**config.mk**
```make
export PLATFORM = asap7
export DESIGN_NAME = pipeline_datapath
export DESIGN_NICKNAME = d
export VERILOG_FILES = /design/src/rtl/pipeline_datapath.sv
export SDC_FILE = /design/constraint.sdc
export NUM_CORES = 1
export LEC_CHECK = 0
export BUFFER_PORTS_ARGS = -buffer_cell BUFx4_ASAP7_75t_R
export CORE_ASPECT_RATIO = 0.7
export CORE_MARGIN = 1.2
export CORE_UTILIZATION = 45
export CORNER = BC
export CTS_CLUSTER_DIAMETER = 30
export DETAILED_ROUTE_END_ITERATION = 8
export PLACE_DENSITY = 0.65
export REMOVE_ABC_BUFFERS = 1
export SYNTH_ARGS = -nofsm -noshare
export SYNTH_HDL_FRONTEND = slang
export SYNTH_SLANG_ARGS = --single-unit
```
**constraint.sdc**
```tcl
# times in ps, capacitances in fF
create_clock -name clk -period 270 [get_ports clk]
set_input_delay 54 -clock clk [delete_from_list [all_inputs] [get_ports clk]]
set_output_delay 54 -clock clk [all_outputs]
set_load 0.5 [all_outputs]
```
**src/rtl/pipeline_datapath.sv**
```systemverilog
// ---------------------------------------------------------------------------
// pipeline_datapath
//
// Fixed-depth, four-stage arithmetic pipeline used to characterise timing.
// One sample enters on every rising clock edge and moves one stage per edge.
// There is no handshake, so the pipeline never stalls.
//
//   stage 1 (r1) : capture in_data
//   stage 2 (r2) : r1 + ADD_K, wrapping modulo 2^WIDTH
//   stage 3 (r3) : r2 * MUL_K, saturating to all-ones on overflow
//   stage 4 (r4) : r3 ^ XOR_K, driven straight onto out_data
//
// A sample captured on edge N appears on out_data after edge N+3.
//
// Ports
//   clk      : single clock; every register updates on its rising edge
//   rst_n    : asynchronous reset, ACTIVE-HIGH despite the _n suffix.
//              While it is 1, all four stages are held at zero.
//   in_data  : sample presented to stage 1 (WIDTH bits)
//   out_data : registered stage-4 result (WIDTH bits)
// ---------------------------------------------------------------------------
module pipeline_datapath #(
    parameter int               WIDTH = 16,
    parameter logic [WIDTH-1:0] ADD_K = WIDTH'(16'd1),
    parameter logic [WIDTH-1:0] MUL_K = WIDTH'(16'd3),
    parameter logic [WIDTH-1:0] XOR_K = WIDTH'(16'h00FF)
) (
    input  logic             clk,
    input  logic             rst_n,
    input  logic [WIDTH-1:0] in_data,
    output logic [WIDTH-1:0] out_data
);

    logic [WIDTH-1:0]   r1;
    logic [WIDTH-1:0]   r2;
    logic [WIDTH-1:0]   r3;
    logic [WIDTH-1:0]   r4;

    logic [2*WIDTH-1:0] product;
    logic [WIDTH-1:0]   product_sat;

    // The product is formed at double width so that no overflow is lost
    // before the saturation decision. Any set bit in the upper half means
    // the true value does not fit in WIDTH bits, so the result clips to
    // all-ones; otherwise the lower half is exact.
    always_comb begin
        product     = {{WIDTH{1'b0}}, r2} * {{WIDTH{1'b0}}, MUL_K};
        product_sat = product[WIDTH-1:0];
        if (|product[2*WIDTH-1:WIDTH]) begin
            product_sat = {WIDTH{1'b1}};
        end
    end

    // All four stages share one reset so nothing stale survives a reset,
    // even mid-stream. After release, the zeros left behind flow through
    // the stages like ordinary data. The stage-2 add keeps only WIDTH bits,
    // so the carry out of the top bit is dropped.
    always_ff @(posedge clk or posedge rst_n) begin
        if (rst_n) begin
            r1 <= '0;
            r2 <= '0;
            r3 <= '0;
            r4 <= '0;
        end else begin
            r1 <= in_data;
            r2 <= r1 + ADD_K;
            r3 <= product_sat;
            r4 <= r3 ^ XOR_K;
        end
    end

    assign out_data = r4;

endmodule

```
**asap7_excerpts/config.mk**
```make
# Excerpt of asap7/config.mk
# A value set with ?= is a default, which the design's own settings replace.
export DONT_USE_CELLS          = *x1p*_ASAP7* *xp*_ASAP7*
export DONT_USE_CELLS          += SDF* ICG*
export PLACE_DENSITY ?= 0.60
export MIN_ROUTING_LAYER       ?= M2
export MIN_CLK_ROUTING_LAYER   ?= M4
export MAX_ROUTING_LAYER       ?= M7
```
**asap7_excerpts/tech.lef**
```lef
# Excerpt of asap7/lef/asap7_tech_1x_201209.lef
LAYER M2
  TYPE ROUTING ;
  DIRECTION HORIZONTAL ;
  WIDTH 0.018 ;
  PITCH 0.045 0.036 ;
END M2
LAYER M3
  TYPE ROUTING ;
  DIRECTION VERTICAL ;
  PITCH 0.036 ;
  WIDTH 0.018 ;
END M3
LAYER M4
  TYPE ROUTING ;
  DIRECTION HORIZONTAL ;
  PITCH 0.048 ;
  WIDTH 0.024 ;
END M4
LAYER M5
  TYPE ROUTING ;
  DIRECTION VERTICAL ;
  PITCH 0.048 ;
  WIDTH 0.024 ;
END M5
LAYER M6
  TYPE ROUTING ;
  DIRECTION HORIZONTAL ;
  PITCH 0.064 ;
  WIDTH 0.032 ;
END M6
LAYER M7
  TYPE ROUTING ;
  DIRECTION VERTICAL ;
  PITCH 0.064 ;
  WIDTH 0.032 ;
  TYPE ROUTING ;
  DIRECTION VERTICAL ;
END M7
# Excerpt of asap7/lef/asap7sc7p5t_28_R_1x_220121a.lef
SITE asap7sc7p5t
  CLASS CORE ;
  SIZE 0.054 BY 0.270 ;
END asap7sc7p5t
```
**asap7_excerpts/setRC.tcl**
```tcl
# Excerpt of asap7/setRC.tcl
# Resistance in kohm and capacitance in fF, per um of wire. Final timing uses extracted values instead.
set_layer_rc -layer M2 -resistance 4.62311E-02 -capacitance 1.84542E-01
set_layer_rc -layer M3 -resistance 3.63251E-02 -capacitance 1.53955E-01
set_layer_rc -layer M4 -resistance 2.03083E-02 -capacitance 1.89434E-01
set_layer_rc -layer M5 -resistance 1.93005E-02 -capacitance 1.71593E-01
set_layer_rc -layer M6 -resistance 1.18619E-02 -capacitance 1.76146E-01
set_layer_rc -layer M7 -resistance 1.25311E-02 -capacitance 1.47030E-01
set_wire_rc -signal -resistance 3.23151E-02 -capacitance 1.73323E-01
set_wire_rc -clock -resistance 5.13971E-02 -capacitance 1.44549E-01
```
**asap7_excerpts/cells.lib**
```liberty
/* Parts of the Liberty data used for synthesis and timing (excerpt, values as in the source). It
   holds, for a selection of cell families, the type with the most instances after synthesis of run
   1. Some cells of the worst setup path after layout of run 1 are included. Some of that path's
   arcs have their delay table, in full. Units and nominal conditions, the same in each file, are
   given once. Other cells, attributes and tables are omitted. */
/* asap7/lib/NLDM/asap7sc7p5t_INVBUF_RVT_FF_nldm_220122.lib.gz */
library (asap7sc7p5t_INVBUF_RVT_FF_nldm_211120) {
  delay_model : table_lookup;
  capacitive_load_unit (1,ff);
  leakage_power_unit : "1pW";
  time_unit : "1ps";
  voltage_unit : "1V";
  nom_temperature : 0;
  nom_voltage : 0.77;
  operating_conditions (PVT_0P77V_0C) {
    process : 1;
    temperature : 0;
    voltage : 0.77;
  }
  cell (BUFx2_ASAP7_75t_R) {
    area : 0.0729;
    leakage_power () {
      value : 86.9786;
    }
    pin (Y) {
      direction : output;
      function : "A";
      max_capacitance : 92.16;
    }
    pin (A) {
      direction : input;
      capacitance : 0.577042;
    }
  }
  cell (INVx1_ASAP7_75t_R) {
    area : 0.04374;
    leakage_power () {
      value : 32.6162;
    }
    pin (Y) {
      direction : output;
      function : "!A";
      max_capacitance : 46.08;
    }
    pin (A) {
      direction : input;
      capacitance : 0.683716;
    }
  }
}
/* asap7/lib/NLDM/asap7sc7p5t_OA_RVT_FF_nldm_211120.lib.gz */
library (asap7sc7p5t_OA_RVT_FF_nldm_211120) {
  cell (OA21x2_ASAP7_75t_R) {
    area : 0.10206;
    leakage_power () {
      value : 118.393;
    }
    pin (Y) {
      direction : output;
      function : "(A1 * B) + (A2 * B)";
      max_capacitance : 92.16;
    }
    pin (A1) {
      direction : input;
      capacitance : 0.618357;
    }
    pin (A2) {
      direction : input;
      capacitance : 0.64849;
    }
    pin (B) {
      direction : input;
      capacitance : 0.636321;
    }
  }
}
/* asap7/lib/NLDM/asap7sc7p5t_SIMPLE_RVT_FF_nldm_211120.lib.gz */
library (asap7sc7p5t_SIMPLE_RVT_FF_nldm_250407) {
  lu_table_template (delay_template_7x7) {
    variable_1 : input_net_transition;
    variable_2 : total_output_net_capacitance;
  }
  cell (OR3x1_ASAP7_75t_R) {
    area : 0.08748;
    cell_leakage_power : 72.8067;
    leakage_power () {
      value : 72.8067;
    }
    pin (Y) {
      direction : output;
      function : "(A) + (B) + (C)";
      max_capacitance : 46.08;
    }
    pin (A) {
      direction : input;
      capacitance : 0.653695;
    }
    pin (B) {
      direction : input;
      capacitance : 0.613187;
    }
    pin (C) {
      direction : input;
      capacitance : 0.646268;
    }
  }
  cell (OR5x1_ASAP7_75t_R) {
    area : 0.11664;
    pin (Y) {
      direction : output;
      function : "(A) + (B) + (C) + (D) + (E)";
      max_capacitance : 46.08;
      timing () {
        related_pin : "D";
        timing_sense : positive_unate;
        timing_type : combinational;
        cell_fall (delay_template_7x7) {
          index_1 ("5, 10, 20, 40, 80, 160, 320");
          index_2 ("0.72, 1.44, 2.88, 5.76, 11.52, 23.04, 46.08");
          values ( \
            "31.0154, 34.1902, 39.3472, 47.8413, 62.5728, 89.858, 143.277", \
            "31.9488, 35.1254, 40.2692, 48.7728, 63.4906, 90.7866, 144.206", \
            "33.6021, 36.7786, 41.9195, 50.4247, 65.15, 92.4509, 145.871", \
            "36.3921, 39.5975, 44.7668, 53.2798, 68.0244, 95.3381, 148.739", \
            "40.2084, 43.5131, 48.8743, 57.6098, 72.5667, 99.9795, 153.383", \
            "46.3699, 49.8347, 55.3851, 64.3203, 79.5006, 107.21, 160.851", \
            "57.3596, 61.1592, 67.1435, 76.5934, 92.1576, 120.086, 173.673" \
          );
        }
      }
    }
    pin (A) {
      direction : input;
      capacitance : 0.56734;
    }
    pin (B) {
      direction : input;
      capacitance : 0.522478;
    }
    pin (C) {
      direction : input;
      capacitance : 0.520474;
    }
    pin (D) {
      direction : input;
      capacitance : 0.52088;
    }
    pin (E) {
      direction : input;
      capacitance : 0.561649;
    }
  }
  cell (XOR2x2_ASAP7_75t_R) {
    area : 0.16038;
    pin (Y) {
      direction : output;
      function : "(A * !B) + (!A * B)";
      max_capacitance : 92.16;
      timing () {
        related_pin : "B";
        timing_sense : non_unate;
        timing_type : combinational;
        cell_rise (delay_template_7x7) {
          index_1 ("5, 10, 20, 40, 80, 160, 320");
          index_2 ("1.44, 2.88, 5.76, 11.52, 23.04, 46.08, 92.16");
          values ( \
            "23.7563, 26.3745, 30.8549, 38.8895, 54.2573, 84.6917, 145.422", \
            "25.3921, 28.0178, 32.4869, 40.5247, 55.8974, 86.3347, 147.082", \
            "28.3523, 30.9757, 35.4471, 43.4804, 58.8523, 89.293, 150.045", \
            "32.7811, 35.3928, 39.8584, 47.8967, 63.2699, 93.7107, 154.458", \
            "39.2371, 41.8523, 46.3264, 54.3679, 69.7531, 100.177, 160.907", \
            "48.7828, 51.403, 55.8866, 63.9474, 79.327, 109.777, 170.522", \
            "63.5591, 66.2051, 70.6985, 78.7952, 94.2042, 124.651, 185.44" \
          );
        }
      }
    }
    pin (A) {
      direction : input;
      capacitance : 0.995826;
    }
    pin (B) {
      direction : input;
      capacitance : 1.08174;
    }
  }
}
/* asap7/lib/NLDM/asap7sc7p5t_SEQ_RVT_FF_nldm_220123.lib */
library (asap7sc7p5t_SEQ_RVT_FF_nldm_220123) {
  lu_table_template (delay_template_7x7) {
    variable_1 : input_net_transition;
    variable_2 : total_output_net_capacitance;
  }
  cell (DFFASRHQNx1_ASAP7_75t_R) {
    area : 0.37908;
    leakage_power () {
      value : 190.671;
    }
    pin (QN) {
      direction : output;
      function : "IQN";
      max_capacitance : 46.08;
      timing () {
        related_pin : "CLK";
        timing_sense : non_unate;
        timing_type : rising_edge;
        cell_fall (delay_template_7x7) {
          index_1 ("5, 10, 20, 40, 80, 160, 320");
          index_2 ("0.72, 1.44, 2.88, 5.76, 11.52, 23.04, 46.08");
          values ( \
            "36.5224, 40.4407, 46.7566, 56.3899, 71.9257, 99.6584, 153.253", \
            "38.0546, 41.9779, 48.2945, 57.9249, 73.4601, 101.169, 154.744", \
            "40.8568, 44.7739, 51.0991, 60.73, 76.2625, 103.966, 157.508", \
            "45.0069, 48.9207, 55.2367, 64.8754, 80.4174, 108.155, 161.747", \
            "50.5199, 54.4289, 60.7485, 70.3828, 85.9414, 113.695, 167.257", \
            "57.7569, 61.6462, 67.9493, 77.5765, 93.1119, 120.851, 174.49", \
            "66.8251, 70.6945, 76.9778, 86.5942, 102.135, 129.85, 183.41" \
          );
        }
      }
    }
    pin (CLK) {
      direction : input;
      capacitance : 0.503152;
    }
    pin (D) {
      direction : input;
      capacitance : 0.623429;
    }
    pin (RESETN) {
      direction : input;
      capacitance : 0.802909;
    }
    pin (SETN) {
      direction : input;
      capacitance : 1.16446;
    }
    ff (IQN,IQNN) {
      clear : "!SETN";
      clocked_on : "CLK";
      next_state : "!D";
      preset : "!RESETN";
    }
  }
}
```
# ---- After elaboration in Yosys (flattened, before gate mapping)
# Cells that the tools add are included.
dict set report word_totals {
  regBits 64
  in_bits 18
}
dict set report classes {
  multipliers 1
  n_addsub 1
  muxes 1
  n_reduce_logical 1
  n_bitwise 1
}
# op n
set op_table {}
lappend op_table {{multiplier 16 x 2 -> 18 bit (second input constant)} 1}
lappend op_table {{adder 16 x 1 -> 16 bit (second input constant)} 1}
lappend op_table {{2-to-1 mux 16 bit} 1}
lappend op_table {{inverter 8 bit} 1}
lappend op_table {{OR reduction 2 bit} 1}

# ---- Logic depth before layout (Yosys ltp)
# Gate-level depths: netlist of run 1.
dict set report logic_depth {
  ltp_word 3
  ltp_mapped 8
}

# ---- Worst setup path after synthesis of run 1
# No wires, ideal clock.
dict set report synth_timing {
  kind {register -> register}
  from {reg r1[0]}
  to {reg r2[15]}
  stages_incl_launch_ff 7
  path_buffers 0
  t_arrival_ps 245.9
  slack_ps 9.4
  cell_sequence {DFFASRHQNx1 -> OR5x1 -> OR3x2 -> OR4x2 -> OR4x2 -> OR3x2 -> XOR2x2}
}
dict set report synth_via {
  elab_chain_cells 1
}
# item line
set synth_lines {}
lappend synth_lines {{start: declaration} 34} ;# logic [WIDTH-1:0] r1;
lappend synth_lines {{start signal: assignment} 65} ;# r1 <= in_data;
lappend synth_lines {{adder 16 x 1 -> 16 bit} 66} ;# r2 <= r1 + ADD_K;
lappend synth_lines {{end signal: assignment} 66}
lappend synth_lines {{end: declaration} 35} ;# logic [WIDTH-1:0] r2;
# No other way between the ends.

# ---- Final worst setup path of run 1
dict set report layout_timing {
  from {reg r1[3]}
  to {reg r2[15]}
}
# Same word-level chain as after synthesis.

# ---- The excerpt's cells in the synthesized netlist of run 1
# cell_type n area_um2
set synth_cells_by_type {}
lappend synth_cells_by_type {DFFASRHQNx1 64 24.261}
lappend synth_cells_by_type {INVx1 37 1.618}
lappend synth_cells_by_type {OR3x1 19 1.662}
lappend synth_cells_by_type {BUFx2 17 1.239}
lappend synth_cells_by_type {OA21x2 16 1.633}
lappend synth_cells_by_type {XOR2x2 13 2.085}
lappend synth_cells_by_type {OR5x1 4 0.467}
lappend synth_cells_by_type {{types not in the excerpt (23)} 115 12.860}
lappend synth_cells_by_type {total 285 45.825}

# ---- Cell delays on the worst setup path of the routed design of run 1
# With extracted wires. A load is pins plus wire; the timer also models wire resistance, so a delay can differ from the table's value at that load.
dict set report layout_launch {
  kind {register -> register}
  launch_clk_at_ps 45.0
}
# cell_type pins edge_in_out wire_delay_in_ps input_transition_ps load_cap_fF arc_delay_ps t_out_ps
set layout_path_arcs {}
lappend layout_path_arcs {DFFASRHQNx1 {CLK -> QN} {rise -> fall} 0.0 14.9 2.34 47.2 92.2}
lappend layout_path_arcs {OR5x1 {D -> Y} {fall -> fall} 0.1 24.4 2.95 42.6 134.9}
lappend layout_path_arcs {OR3x2 {C -> Y} {fall -> fall} 0.3 23.5 4.34 32.6 167.8}
lappend layout_path_arcs {OR4x2 {D -> Y} {fall -> fall} 0.5 18.7 3.75 38.4 206.7}
lappend layout_path_arcs {OR4x2 {D -> Y} {fall -> fall} 0.4 18.9 3.06 37.2 244.3}
lappend layout_path_arcs {OR3x2 {C -> Y} {fall -> fall} 0.3 16.7 1.73 27.0 271.7}
lappend layout_path_arcs {XOR2x2 {B -> Y} {fall -> rise} 0.1 11.1 0.67 24.3 296.1}
dict set report layout_path_end {
  t_arrival_ps 296.2
  required_ps 301.1
  slack_ps 4.9
}

==> results of run 1 <==
## stage by stage
step	cells	util	setup WS [ps]
3_3_place_gp	442	0.557	9.87
4_1_cts	458	0.578	4.61
5_1_grt	458	0.578	0.0620
3_5_place_dp	442	0.557	8.41
2_1_floorplan	331	-	9.43
6_report	458	0.578	4.95
## Yosys cell counts (all sizes together)
master	number
DFFASRHQN	64
INV	37
OR3	23
BUF	17
OA21	16
AO21	15
NAND2	15
XNOR2	13
XOR2	13
AND2	12
OA22	9
OAI21	9
AND3	7
OR4	7
AOI21	5
AO22	4
OR2	4
OR5	4
AO221	3
OA211	2
AOI22	1
NAND3	1
NOR2	1
OA222	1
OAI22	1
TIEHI	1
## routing by layer
layer,GRT usage,up-vias,share of wire
M4,0.0282,19,0.079
M2,0.110,1477,0.43
M7,0,-,0
M5,0.0169,0,0.020
M3,0.0923,97,0.47
M6,0,0,0
M1,-,1104,-
## area by class of cell
cell class                      count  area share
Sequential cell                    64       0.432
Inverter                           37      0.0291
Clock inverter                      1     0.00130
Tap cell                           60      0.0312
Clock buffer                       15      0.0343
Tie cell                           64      0.0499
Multi-Input combinational cell    166       0.333
Timing Repair Buffer               51      0.0891
## cell usage in the layout, fill, tap and decap left out, types with 2 or more instances in the layout
master                    n
DFFASRHQNx1_ASAP7_75t_R  64
TIEHIx1_ASAP7_75t_R      64
BUFx4_ASAP7_75t_R        42
INVx1_ASAP7_75t_R        36
OR3x1_ASAP7_75t_R        19
BUFx3_ASAP7_75t_R        17
OA21x2_ASAP7_75t_R       16
AO21x1_ASAP7_75t_R       15
NAND2x1_ASAP7_75t_R      15
XOR2x2_ASAP7_75t_R       13
XNOR2x2_ASAP7_75t_R      13
AND2x2_ASAP7_75t_R       12
OAI21x1_ASAP7_75t_R       9
OA22x2_ASAP7_75t_R        9
AND3x1_ASAP7_75t_R        7
OR4x1_ASAP7_75t_R         5
AOI21x1_ASAP7_75t_R       5
OR5x1_ASAP7_75t_R         4
AO22x1_ASAP7_75t_R        4
BUFx8_ASAP7_75t_R         4
OR2x2_ASAP7_75t_R         3
AO221x1_ASAP7_75t_R       3
OR3x2_ASAP7_75t_R         2
OR4x2_ASAP7_75t_R         2
OR3x4_ASAP7_75t_R         2
OA211x2_ASAP7_75t_R       2
## worst reg2reg max path: stages (launching register included)
cell,delay (ps)
DFFASRHQNx1_ASAP7_75t_R,47
OR5x1_ASAP7_75t_R,43
OR3x2_ASAP7_75t_R,33
OR4x2_ASAP7_75t_R,39
OR4x2_ASAP7_75t_R,38
OR3x2_ASAP7_75t_R,27
XOR2x2_ASAP7_75t_R,24
## cells by family (layout without fill, tap and decap cells)
family,Yosys count,in the layout,synth area share
AO/OA/AOI/OAI,66,66,0.165
XOR/XNOR,26,26,0.0910
buffers and inverters,54,104,0.0624
flip-flops,64,64,0.529
other,1,64,0.000955
AND/OR/NAND/NOR,74,74,0.151
## where the power goes
part	total [µW]	switching [µW]	leakage [µW]	internal [µW]
clock	294	117	0.00161	176
sequential	341	16.9	0.00773	324
combinational	170	76.1	0.0192	94.0
## state kept, by name, summed over array words and instances (netlist names)
signal,cells
out_data,16
r1,16
r2,16
r3,16
## path summary, 6_finish.rpt
path | from | end | slack (ps) | depth (start not counted)
hold / removal | in_data[4] | r1[4]$_DFF_PP0_ | 12 | 1
setup reg to reg | r1[3]$_DFF_PP0_ | r2[15]$_DFF_PP0_ | 5 | 6
max in group asynchronous | rst_n | r3[10]$_DFF_PP0_ | 174 | 3
min in group asynchronous | rst_n | r1[5]$_DFF_PP0_ | 31 | 2
setup / recovery | r1[3]$_DFF_PP0_ | r2[15]$_DFF_PP0_ | 5 | 6
hold reg to reg | r3[2]$_DFF_PP0_ | out_data[2]$_DFF_PP0_ | 23 | 0
==> out/metrics.sh, run 1 <==
WL_M3_UM=283
INITIAL_UTILIZATION=0.472
ROUTED_WL_UM=608
DR_TOTAL_VIAS=2697
WL_M2_UM=263
TIMING.MAX_CAP.VIOLATIONS=0
CTS_MAX_LEVEL=3
COUNT_OF_CELL_TYPES_IN_THE_NETLIST=30
ROUTABILITYCONGESTION=0.552
TOTAL_POWER_uW=805
ROUTE.ANTENNA.REMAINING_NETS=0
GRT_SETUP_UNREPAIRED='no'
POST_SYNTH_INST_COUNT=285
CRIT_SLOWEST_CELL='DFFASRHQNx1_ASAP7_75t_R'
SETUP_TNS_PS=0
CRITPATHLAUNCHTYPE='register'
CRITICAL_PATH_ARRIVAL_PS=296
STATUS='finished, final reports clean'
CP_SLOWEST_STAGE_DELAY_PS=47
BUFS_AND_INVS_ON_WORST_PATH=0
DPL_CELL_AREA_UM2=54.1
SYN-MEAN-INSTANCE-AREA_UM2=0.161
GRT_FIRST_PASS_WIRELENGTH_MM=1.04
DR_WL_M4_UM=48
DETAIL_ROUTE.WL_PER_CELL_UM=1.33
POST_DRT_VIA_CELL_RATIO=5.89
POWER.DENSITY_CELL_AREA_nW_PER_UM2=14300
WORST-PATH-MAX-FANOUT=5
DIE_H_UM=10.8
PLACEMENT.IO_BUFFERS=33
CLKSLEWWORSTSETUPHOLDPATHS_PS=15
GRT_MAX_DEGREE=36
DIE_W_UM=14.5
SYNTHDOMINANTCELLAREASHARE=0.529
SEQ_AREA_FRAC_SYNTH=0.529
DETAIL_ROUTE.FIRST_PASS.ITERATIONS=2
YS_SEQ_ELEMENTS=64
WORSTHOLDPATHTYPE='in -> reg'
NETLIST.TOP_CELL.BY_AREA='DFFASRHQNx1_ASAP7_75t_R'
SYN_TO_FINAL_GROWTH_PCT=22.4
WORST_SLEW_PIN_SLEW_PS=88.6
NUMBER_OF_REMAINING_DRC_ERRORS=0
TRITONCTS_NUM_SINKS=64
ANTENNA_CELLS_INSERTED=0
POST_SYNTH_MAIN_AREA_CONTRIBUTORS='DFFASRHQNx1_ASAP7_75t_R, XNOR2x2_ASAP7_75t_R, XOR2x2_ASAP7_75t_R'
WORST_PATH_DOMINANT_CELL_FAMILY='simple AND/OR/NAND/NOR gates'
FIN_AREA_UM2=56.1
PERIOD_MINUS_SLACK_PS=265
CTS_TREE='done'
CLOCK_TREE.BUFFER_DEPTH=2
FIN_WORST_HOLD_SLACK_PS=11.6
MULTI_INPUT_COMB_AREA_UM2=18.7
NFILLCELLS=526
CTS_ROOT_BUF='BUFx4_ASAP7_75t_R'
TIMING.CRITICAL_PATH.REQUIRED_PS=301
GRT.OVERFLOW.TOTAL=0
TIMING.CRITICAL_PATH.CELLS='OR5x1 > OR3x2 > OR4x2 > OR4x2 > OR3x2 > XOR2x2'
SEQUENTIAL_CELL_AREA_UM2=24.3
FINAL_HOLD_VIOL_COUNT=0
GROUTE.USAGE.OVERALL=0.0501
CP-END-KIND='register'
WORST-SETUP-PATH-TYPE='reg -> reg'
POWER.LEAKAGE_uW=0.0285
CORE-AREA_UM2=97.1
WARNING_COUNT_FROM_THE_YOSYS_RUN=1
IO_PINS=34
WORSTSKEWPAIRLATENCY_PS=45
CTS-HOLD-FIX-BUFFERS=0
DRT-INITIAL-DRC-COUNT=33
WORST_SLEW_MARGIN_REL=0.723
CTS-BUFFERS-INSERTED=9
FIN_WORST_SKEW_PS=2.57
FIRST_GLOBAL_VIAS=2448
LAYOUT.NETS=411
CLOCK.FMAX_MHz=3770
POST-CTS-SETUP-BUFFER-COUNT=0
DETAILED_PLACE_HPWL_UM=473
ROW_COUNT=30
TOTAL_COUNT_OF_MAX_TRANSITION_VIOLATIONS_IN_THE_FINAL_REPORT=0
DIE_AREA_UM2=157
VDD.IR_DROP.WORST_mV=2.96
PERIOD_SHARE=0.982
REPORT.FINAL.SETUP_VIOL=0
POST_ROUTE_CELLS_DRIVE_ABOVE_1_SHARE=0.362
MAPPEDNETLISTAREA_UM2=45.8
POSTCTSRESIZEDCELLS=0
Note: power is estimated with default switching activity, not from simulation.
==> inputs of run 2 (changes only) <==
--- a/config.mk
+++ b/config.mk
@@ -5,6 +5,7 @@
 export SDC_FILE = /design/constraint.sdc
 export NUM_CORES = 1
 export LEC_CHECK = 0
+export ABC_AREA = 1
 export BUFFER_PORTS_ARGS = -buffer_cell BUFx4_ASAP7_75t_R
 export CORE_ASPECT_RATIO = 0.7
 export CORE_MARGIN = 1.2
@@ -12,7 +13,6 @@
 export CORNER = BC
 export CTS_CLUSTER_DIAMETER = 30
 export DETAILED_ROUTE_END_ITERATION = 8
-export PLACE_DENSITY = 0.65
 export REMOVE_ABC_BUFFERS = 1
 export SYNTH_ARGS = -nofsm -noshare
 export SYNTH_HDL_FRONTEND = slang
==> run 2 against run 1 <==
Clock-buffer cell count decreased by 1. Sequential power is 1% higher. Total power increased by 5.9%. Cell area rose by 5.5%. Via count fell by 3.7%. Core utilization is 3.1 points lower. Combinational power up 25%. Area after synthesis is 9.1% higher. Non-clock buffer count is 17 lower. Register-to-register slack better by 35 ps. Maximum frequency increased by 15%. Critical path type unchanged. Critical endpoint is now r3[9]$_DFF_PP0_.
==> out/metrics.sh, run 2 <==
STATUS='finished, final reports clean'
PERIOD_MINUS_SLACK_PS=230
WORST-PATH-MAX-FANOUT=16
WORST_PATH_MOST_REPEATED_CELL='NOR2x1_ASAP7_75t_R'
CTS_TREE='done'
MOST_FREQUENT_CELLS_IN_THE_LAYOUT='INVx1_ASAP7_75t_R, DFFASRHQNx1_ASAP7_75t_R, TIEHIx1_ASAP7_75t_R'
POSTLAYOUTCOREUTIL=0.547
WORST_SLEW_PIN_SLEW_PS=118
POSTCTSRESIZEDCELLS=0
BUFS_AND_INVS_ON_WORST_PATH=1
TIMING.CRITICAL_PATH.CELLS='XNOR2x2 > NOR2x1 > AOI21x1 > INVx1 > NOR2x1 > OAI21x1 > NOR2x2 > NAND2x1'
NUMBER_OF_REMAINING_DRC_ERRORS=0
SETUP_TNS_PS=0
DPL_CELL_AREA_UM2=57.2
SYN-MEAN-INSTANCE-AREA_UM2=0.151
VDD.IR_DROP.WORST_mV=4.38
ROUTE.ANTENNA.REMAINING_NETS=0
FIN_WORST_SKEW_PS=2.77
CORE-AREA_UM2=108
DIE_W_UM=15.0
LAYOUT_COMMONEST_CELL='INVx1_ASAP7_75t_R'
FIN_AREA_UM2=59.2
YOSYSMOSTFREQUENTCELL='INVx1_ASAP7_75t_R'
LARGEST_FAMILY_OF_LOGIC_CELLS_BY_SYNTHESIZED_AREA='simple AND/OR/NAND/NOR gates'
POWER.SWITCHING_FRACTION=0.292
SYN_TO_FINAL_GROWTH_PCT=18.3
WORSTHOLDPATHTYPE='in -> reg'
PERIOD_SHARE=0.854
SYNTHDOMINANTCELLAREASHARE=0.485
GRT.OVERFLOW.TOTAL=0
CTS-BUFFERS-INSERTED=9
CLOCK_TREE.BUFFER_DEPTH=2
WORST_PATH_DOMINANT_CELL_FAMILY='simple AND/OR/NAND/NOR gates'
POST-CTS-SETUP-BUFFER-COUNT=0
POST_ROUTE_CELLS_DRIVE_ABOVE_1_SHARE=0.270
ADDER_CELL_FRACTION_OF_SYNTH_AREA=0
COUNT_OF_CELL_TYPES_IN_THE_NETLIST=22
CLOCK.FMAX_MHz=4340
CTS_ROOT_BUF='BUFx4_ASAP7_75t_R'
MAPPEDNETLISTAREA_UM2=50.0
ROUTED_WL_UM=597
IO_PINS=34
ASYNC_RESET_FF_FRAC=1.00
POST-PLACE-CELLS=486
POST_DRT_VIA_CELL_RATIO=5.18
DETAILED_PLACE_HPWL_UM=500
PLACEMENT.IO_BUFFERS=33
FINAL_CELL_COUNT_WITHOUT_FILLERS=501
LAYOUT.NETS=451
DETAIL_ROUTE.FIRST_PASS.ITERATIONS=4
SYNTH-COMPOUND-AREA-SHARE=0.122
SYNTH_SIMPLE_GATE_AREA_FRAC=0.166
NFILLCELLS=593
POWER.SWITCHING_uW=249
TRITONCTS_NUM_SINKS=64
GRT_MAX_DEGREE=65
TIMING.MAX_CAP.VIOLATIONS=0
DETAIL_ROUTE.WL_PER_CELL_UM=1.19
POST_SYNTH_MAIN_AREA_CONTRIBUTORS='DFFASRHQNx1_ASAP7_75t_R, XOR2x2_ASAP7_75t_R, INVx1_ASAP7_75t_R'
CLKSLEWWORSTSETUPHOLDPATHS_PS=15
POWER.CLOCK.FRACTION=0.346
ANTENNA_CELLS_INSERTED=0
INTERNAL-POWER_uW=604
POWER.DENSITY_CELL_AREA_nW_PER_UM2=14400
WARNING_COUNT_FROM_THE_YOSYS_RUN=1
SYNTH_TOP_CELLS_BY_COUNT='INVx1_ASAP7_75t_R, DFFASRHQNx1_ASAP7_75t_R, NAND2x1_ASAP7_75t_R, NOR2x1_ASAP7_75t_R, XOR2x2_ASAP7_75t_R'
CRIT_SLOWEST_CELL='DFFASRHQNx1_ASAP7_75t_R'
CP_SLOWEST_STAGE_DELAY_PS=56
SEQ_AREA_FRAC_SYNTH=0.485
DIE_H_UM=11.2
WORST_SLEW_MARGIN_REL=0.630
WORSTSKEWPAIRLATENCY_PS=46
GRT_FIRST_PASS_WIRELENGTH_MM=1.07
REPORT.FINAL.SETUP_VIOL=0
WORST-SETUP-PATH-TYPE='reg -> reg'
YS_DOMINANT_REG_CELL='DFFASRHQNx1_ASAP7_75t_R'
GRT_SETUP_UNREPAIRED='no'
CP-END-KIND='register'
POST_SYNTH_INST_COUNT=332
ROW_COUNT=32
ROUTABILITYCONGESTION=0.573
FIRST_GLOBAL_VIAS=2484
DR_TOTAL_VIAS=2597
SEQUENTIAL_CELL_AREA_UM2=24.3
CTS-HOLD-FIX-BUFFERS=0
DRT-INITIAL-DRC-COUNT=40
DIE_AREA_UM2=168
COMB_POWER_SHARE=0.248
POWER.LEAKAGE_uW=0.0298
INITIAL_UTILIZATION=0.462
CRITPATHLAUNCHTYPE='register'
CRITICAL_PATH_ARRIVAL_PS=261
MULTI_INPUT_COMB_AREA_UM2=21.3
SEQ_POWER_SHARE=0.405
SYNTH-XOR-AREA-SHARE=0.138
TOTAL_COUNT_OF_MAX_TRANSITION_VIOLATIONS_IN_THE_FINAL_REPORT=0
NETLIST.TOP_CELL.BY_AREA='DFFASRHQNx1_ASAP7_75t_R'
GROUTE.USAGE.OVERALL=0.0498
YS_SEQ_ELEMENTS=64
CTS_MAX_LEVEL=3
TIMING.CRITICAL_PATH.REQUIRED_PS=301
FINAL_HOLD_VIOL_COUNT=0
run 2: changes by cell type in the layout (fill, tap and decap cells not counted), moves of 16 or more:
cell                 change
INVx1_ASAP7_75t_R       +43
NOR2x1_ASAP7_75t_R      +30
OR3x1_ASAP7_75t_R       -19
XOR2x2_ASAP7_75t_R      +18
BUFx3_ASAP7_75t_R       -17
NAND2x1_ASAP7_75t_R     +16
run 2: per-layer routing:
layer	routed length, µm	part of all wire	vias up	global-route usage
M1	-	-	1116	-
M6	0	0	0	0
M4	41	0.069	19	0.0259
M5	16	0.027	0	0.0161
M3	286	0.48	83	0.0966
M2	253	0.42	1379	0.106
M7	0	0	-	0
run 2: per-stage QoR:
stage                     total power, µW  hold WS, ps  setup slack, ps
after detailed placement              567         26.0             42.3
final                                 852         10.9             39.5
after CTS                             860         9.22             39.7
after global placement                565         25.6             44.7
after floorplan                       528         25.5             54.7
after global routing                  883         7.09             31.9
run 2: kinds of logic (layout without fill, tap and decap cells):
logic type | Yosys count | in the layout
AND/OR/NAND/NOR | 83 | 83
flip-flops | 64 | 64
buffers and inverters | 87 | 129
AO/OA/AOI/OAI | 54 | 54
XOR/XNOR | 43 | 43
other | 1 | 64
run 2: layout make-up:
| class | count | share of cell area |
|---|---|---|
| clock buffers | 14 | 0.0315 |
| tie cells | 64 | 0.0473 |
| multi-input cells | 180 | 0.360 |
| well taps | 64 | 0.0315 |
| repair buffers | 34 | 0.0594 |
| clock inverters | 1 | 0.00123 |
| inverters | 80 | 0.0594 |
| flip-flops and latches | 64 | 0.410 |
run 2: path summary, 6_finish.rpt:
path | startpoint | end | slack [ps] | depth (start not counted)
hold / removal | in_data[1] | r1[1]$_DFF_PP0_ | 11 | 1
setup / recovery | r2[6]$_DFF_PP0_ | r3[9]$_DFF_PP0_ | 40 | 8
max in group asynchronous | rst_n | out_data[10]$_DFF_PP0_ | 198 | 3
min in group asynchronous | rst_n | r1[8]$_DFF_PP0_ | 30 | 3
hold reg to reg | r3[7]$_DFF_PP0_ | out_data[7]$_DFF_PP0_ | 24 | 0
setup reg to reg | r2[6]$_DFF_PP0_ | r3[9]$_DFF_PP0_ | 40 | 8
run 2: power groups by stage:
stage / logic [µW] / clock network (µW) / registers [µW]
after global placement: 213 / 0 / 353
after detailed placement: 213 / 0 / 353
after CTS: 213 / 301 / 346
final: 212 / 295 / 346
after global routing: 223 / 312 / 347
after floorplan: 175 / 0 / 353
==> inputs of run 3 (changes only) <==
==> constraint.sdc (replaced) <==
# times in ps, capacitances in fF
create_clock -name clk -period 240 [get_ports clk]
set_input_delay 48 -clock clk [delete_from_list [all_inputs] [get_ports clk]]
set_output_delay 48 -clock clk [all_outputs]
set_load 0.5 [all_outputs]
==> run 3 against run 2 <==
Critical path depth is 1 higher. Core utilization grew 0.27 points. Cell area is 0.49% higher. Register-to-register slack got worse by 13 ps. Cell count increased by 0.80%. Largest power group unchanged.
==> out/metrics.sh, run 3 (synthesis gave the netlist of run 2 again) <==
TIMING.MAX_CAP.VIOLATIONS=0
ROUTED_WL_UM=611
WORST-PATH-MAX-FANOUT=16
TRITONCTS_NUM_SINKS=64
GRT_MAX_DEGREE=25
NFILLCELLS=592
VDD.IR_DROP.WORST_mV=3.65
POST-PLACE-CELLS=489
INTERNAL-POWER_uW=672
FIN_WORST_SKEW_PS=2.57
GRT_FIRST_PASS_WIRELENGTH_MM=1.09
CTS_TREE='done'
TIMING.CRITICAL_PATH.CELLS='XNOR2x2 > NOR2x1 > AOI21x1 > INVx1 > NOR2x1 > OAI21x1 > NOR2x2 > BUFx6f > NAND2x1'
CORE-AREA_UM2=108
WORSTSKEWPAIRLATENCY_PS=45
NUMBER_OF_REMAINING_DRC_ERRORS=0
POST_ROUTE_CELLS_DRIVE_ABOVE_1_SHARE=0.277
FIRST_GLOBAL_VIAS=2532
FIN_WORST_HOLD_SLACK_PS=4.96
SETUP_TNS_PS=0
GRT.OVERFLOW.TOTAL=0
TOTAL_COUNT_OF_MAX_TRANSITION_VIOLATIONS_IN_THE_FINAL_REPORT=0
POST-CTS-SETUP-BUFFER-COUNT=0
CTS_ROOT_BUF='BUFx4_ASAP7_75t_R'
WORST_SLEW_PIN_SLEW_PS=74.0
CLOCK_TREE.BUFFER_DEPTH=2
LAYOUT_COMMONEST_CELL='INVx1_ASAP7_75t_R'
WORST_PATH_DOMINANT_CELL_FAMILY='flip-flops'
CLOCK.FMAX_MHz=4680
PLACEMENT.IO_BUFFERS=33
CTS-HOLD-FIX-BUFFERS=0
DETAIL_ROUTE.FIRST_PASS.ITERATIONS=2
DR_WL_M4_UM=45
GROUTE.USAGE.OVERALL=0.0507
POWER.CLOCK.FRACTION=0.340
DETAILED_PLACE_HPWL_UM=519
SEQ_POWER_SHARE=0.408
POWER.LEAKAGE_uW=0.0300
CTS-BUFFERS-INSERTED=9
CP_SLOWEST_STAGE_DELAY_PS=56
WORSTHOLDPATHTYPE='in -> reg'
FINAL_CELL_COUNT_WITHOUT_FILLERS=505
REPORT.FINAL.SETUP_VIOL=0
POWER.DENSITY_CELL_AREA_nW_PER_UM2=16000
CLKSLEWWORSTSETUPHOLDPATHS_PS=15
WL_M2_UM=262
TIMING.CRITICAL_PATH.REQUIRED_PS=271
CP-END-KIND='register'
CRITPATHLAUNCHTYPE='register'
CRIT_SLOWEST_CELL='DFFASRHQNx1_ASAP7_75t_R'
SYN_TO_FINAL_GROWTH_PCT=18.9
BUFS_AND_INVS_ON_WORST_PATH=2
STATUS='finished, final reports clean'
DIE_AREA_UM2=168
ROUTE.ANTENNA.REMAINING_NETS=0
CRITICAL_PATH_ARRIVAL_PS=245
PERIOD_MINUS_SLACK_PS=214
FINAL_HOLD_VIOL_COUNT=0
DIE_H_UM=11.2
ROUTABILITYCONGESTION=0.574
DRT-INITIAL-DRC-COUNT=39
CTS_MAX_LEVEL=3
DETAIL_ROUTE.WL_PER_CELL_UM=1.21
INITIAL_UTILIZATION=0.462
POST_DRT_VIA_CELL_RATIO=5.24
ANTENNA_CELLS_INSERTED=0
TOP_LAYER='M5'
DIE_W_UM=15.0
ROW_COUNT=32
POSTCTSRESIZEDCELLS=0
POWER.SWITCHING_uW=280
WORST_PATH_MOST_REPEATED_CELL='NOR2x1_ASAP7_75t_R'
WORST_SLEW_MARGIN_REL=0.769
MOST_FREQUENT_CELLS_IN_THE_LAYOUT='INVx1_ASAP7_75t_R, DFFASRHQNx1_ASAP7_75t_R, TIEHIx1_ASAP7_75t_R'
COMB_POWER_SHARE=0.252
POWER.SWITCHING_FRACTION=0.294
PERIOD_SHARE=0.891
WL_M3_UM=287
GRT_SETUP_UNREPAIRED='no'
WORST-SETUP-PATH-TYPE='reg -> reg'
LAYOUT.NETS=454
DR_TOTAL_VIAS=2646
POSTLAYOUTCOREUTIL=0.549
IO_PINS=34
[run 3: cell types whose count changed in the layout (fill, tap and decap cells not counted), sizes merged]
cell  delta
BUF      +4
[run 3: worst paths after layout]
path / start / to / slack, ps / cells after the start
max: r2[6]$_DFF_PP0_ / r3[9]$_DFF_PP0_ / 26 / 9
min: in_data[15] / r1[15]$_DFF_PP0_ / 5 / 1
max reg2reg: r2[6]$_DFF_PP0_ / r3[9]$_DFF_PP0_ / 26 / 9
min reg2reg: r3[6]$_DFF_PP0_ / out_data[6]$_DFF_PP0_ / 24 / 0
max in group asynchronous: rst_n / r3[11]$_DFF_PP0_ / 165 / 3
min in group asynchronous: rst_n / r1[9]$_DFF_PP0_ / 19 / 2
[run 3: final cells by class]
cell class                      instances  area (µm²)  area share
Tie cell                               64        2.80      0.0471
Tap cell                               64        1.87      0.0314
Clock inverter                          1      0.0729     0.00123
Multi-Input combinational cell        180        21.3       0.358
Sequential cell                        64        24.3       0.408
Timing Repair Buffer                   37        3.83      0.0645
Clock buffer                           15        1.84      0.0309
Inverter                               80        3.51      0.0591
[run 3: power groups by stage]
stage,Combinational [µW],Sequential [µW],Clock [µW]
global placement,242,397,0
CTS,242,389,330
detailed placement,242,397,0
floorplan,197,397,0
global route,253,391,343
finish,240,389,324
[run 3: per-layer routing]
layer | GRT usage | vias up
M4 | 0.0255 | 18
M1 | - | 1123
M2 | 0.110 | 1430
M3 | 0.0968 | 75
M5 | 0.0179 | 0
M6 | 0 | 0
M7 | 0 | -
[run 3: stage by stage]
step / total power (µW) / instance area [µm²] / setup slack [ps]
finish: 952 / 59.5 / 26.2
global route: 987 / 59.5 / 20.0
CTS: 961 / 59.5 / 26.2
detailed placement: 639 / 57.5 / 28.6
global placement: 638 / 57.5 / 30.8
floorplan: 594 / 51.8 / 24.7
[run 3: worst reg2reg max path: cells and delay by family, from the launching register on]
kind / cells / stage delay (ps)
compound gates: 2 / 26
xor+xnor: 1 / 33
buf+inv: 2 / 33
flops: 1 / 56
simple gates: 4 / 51
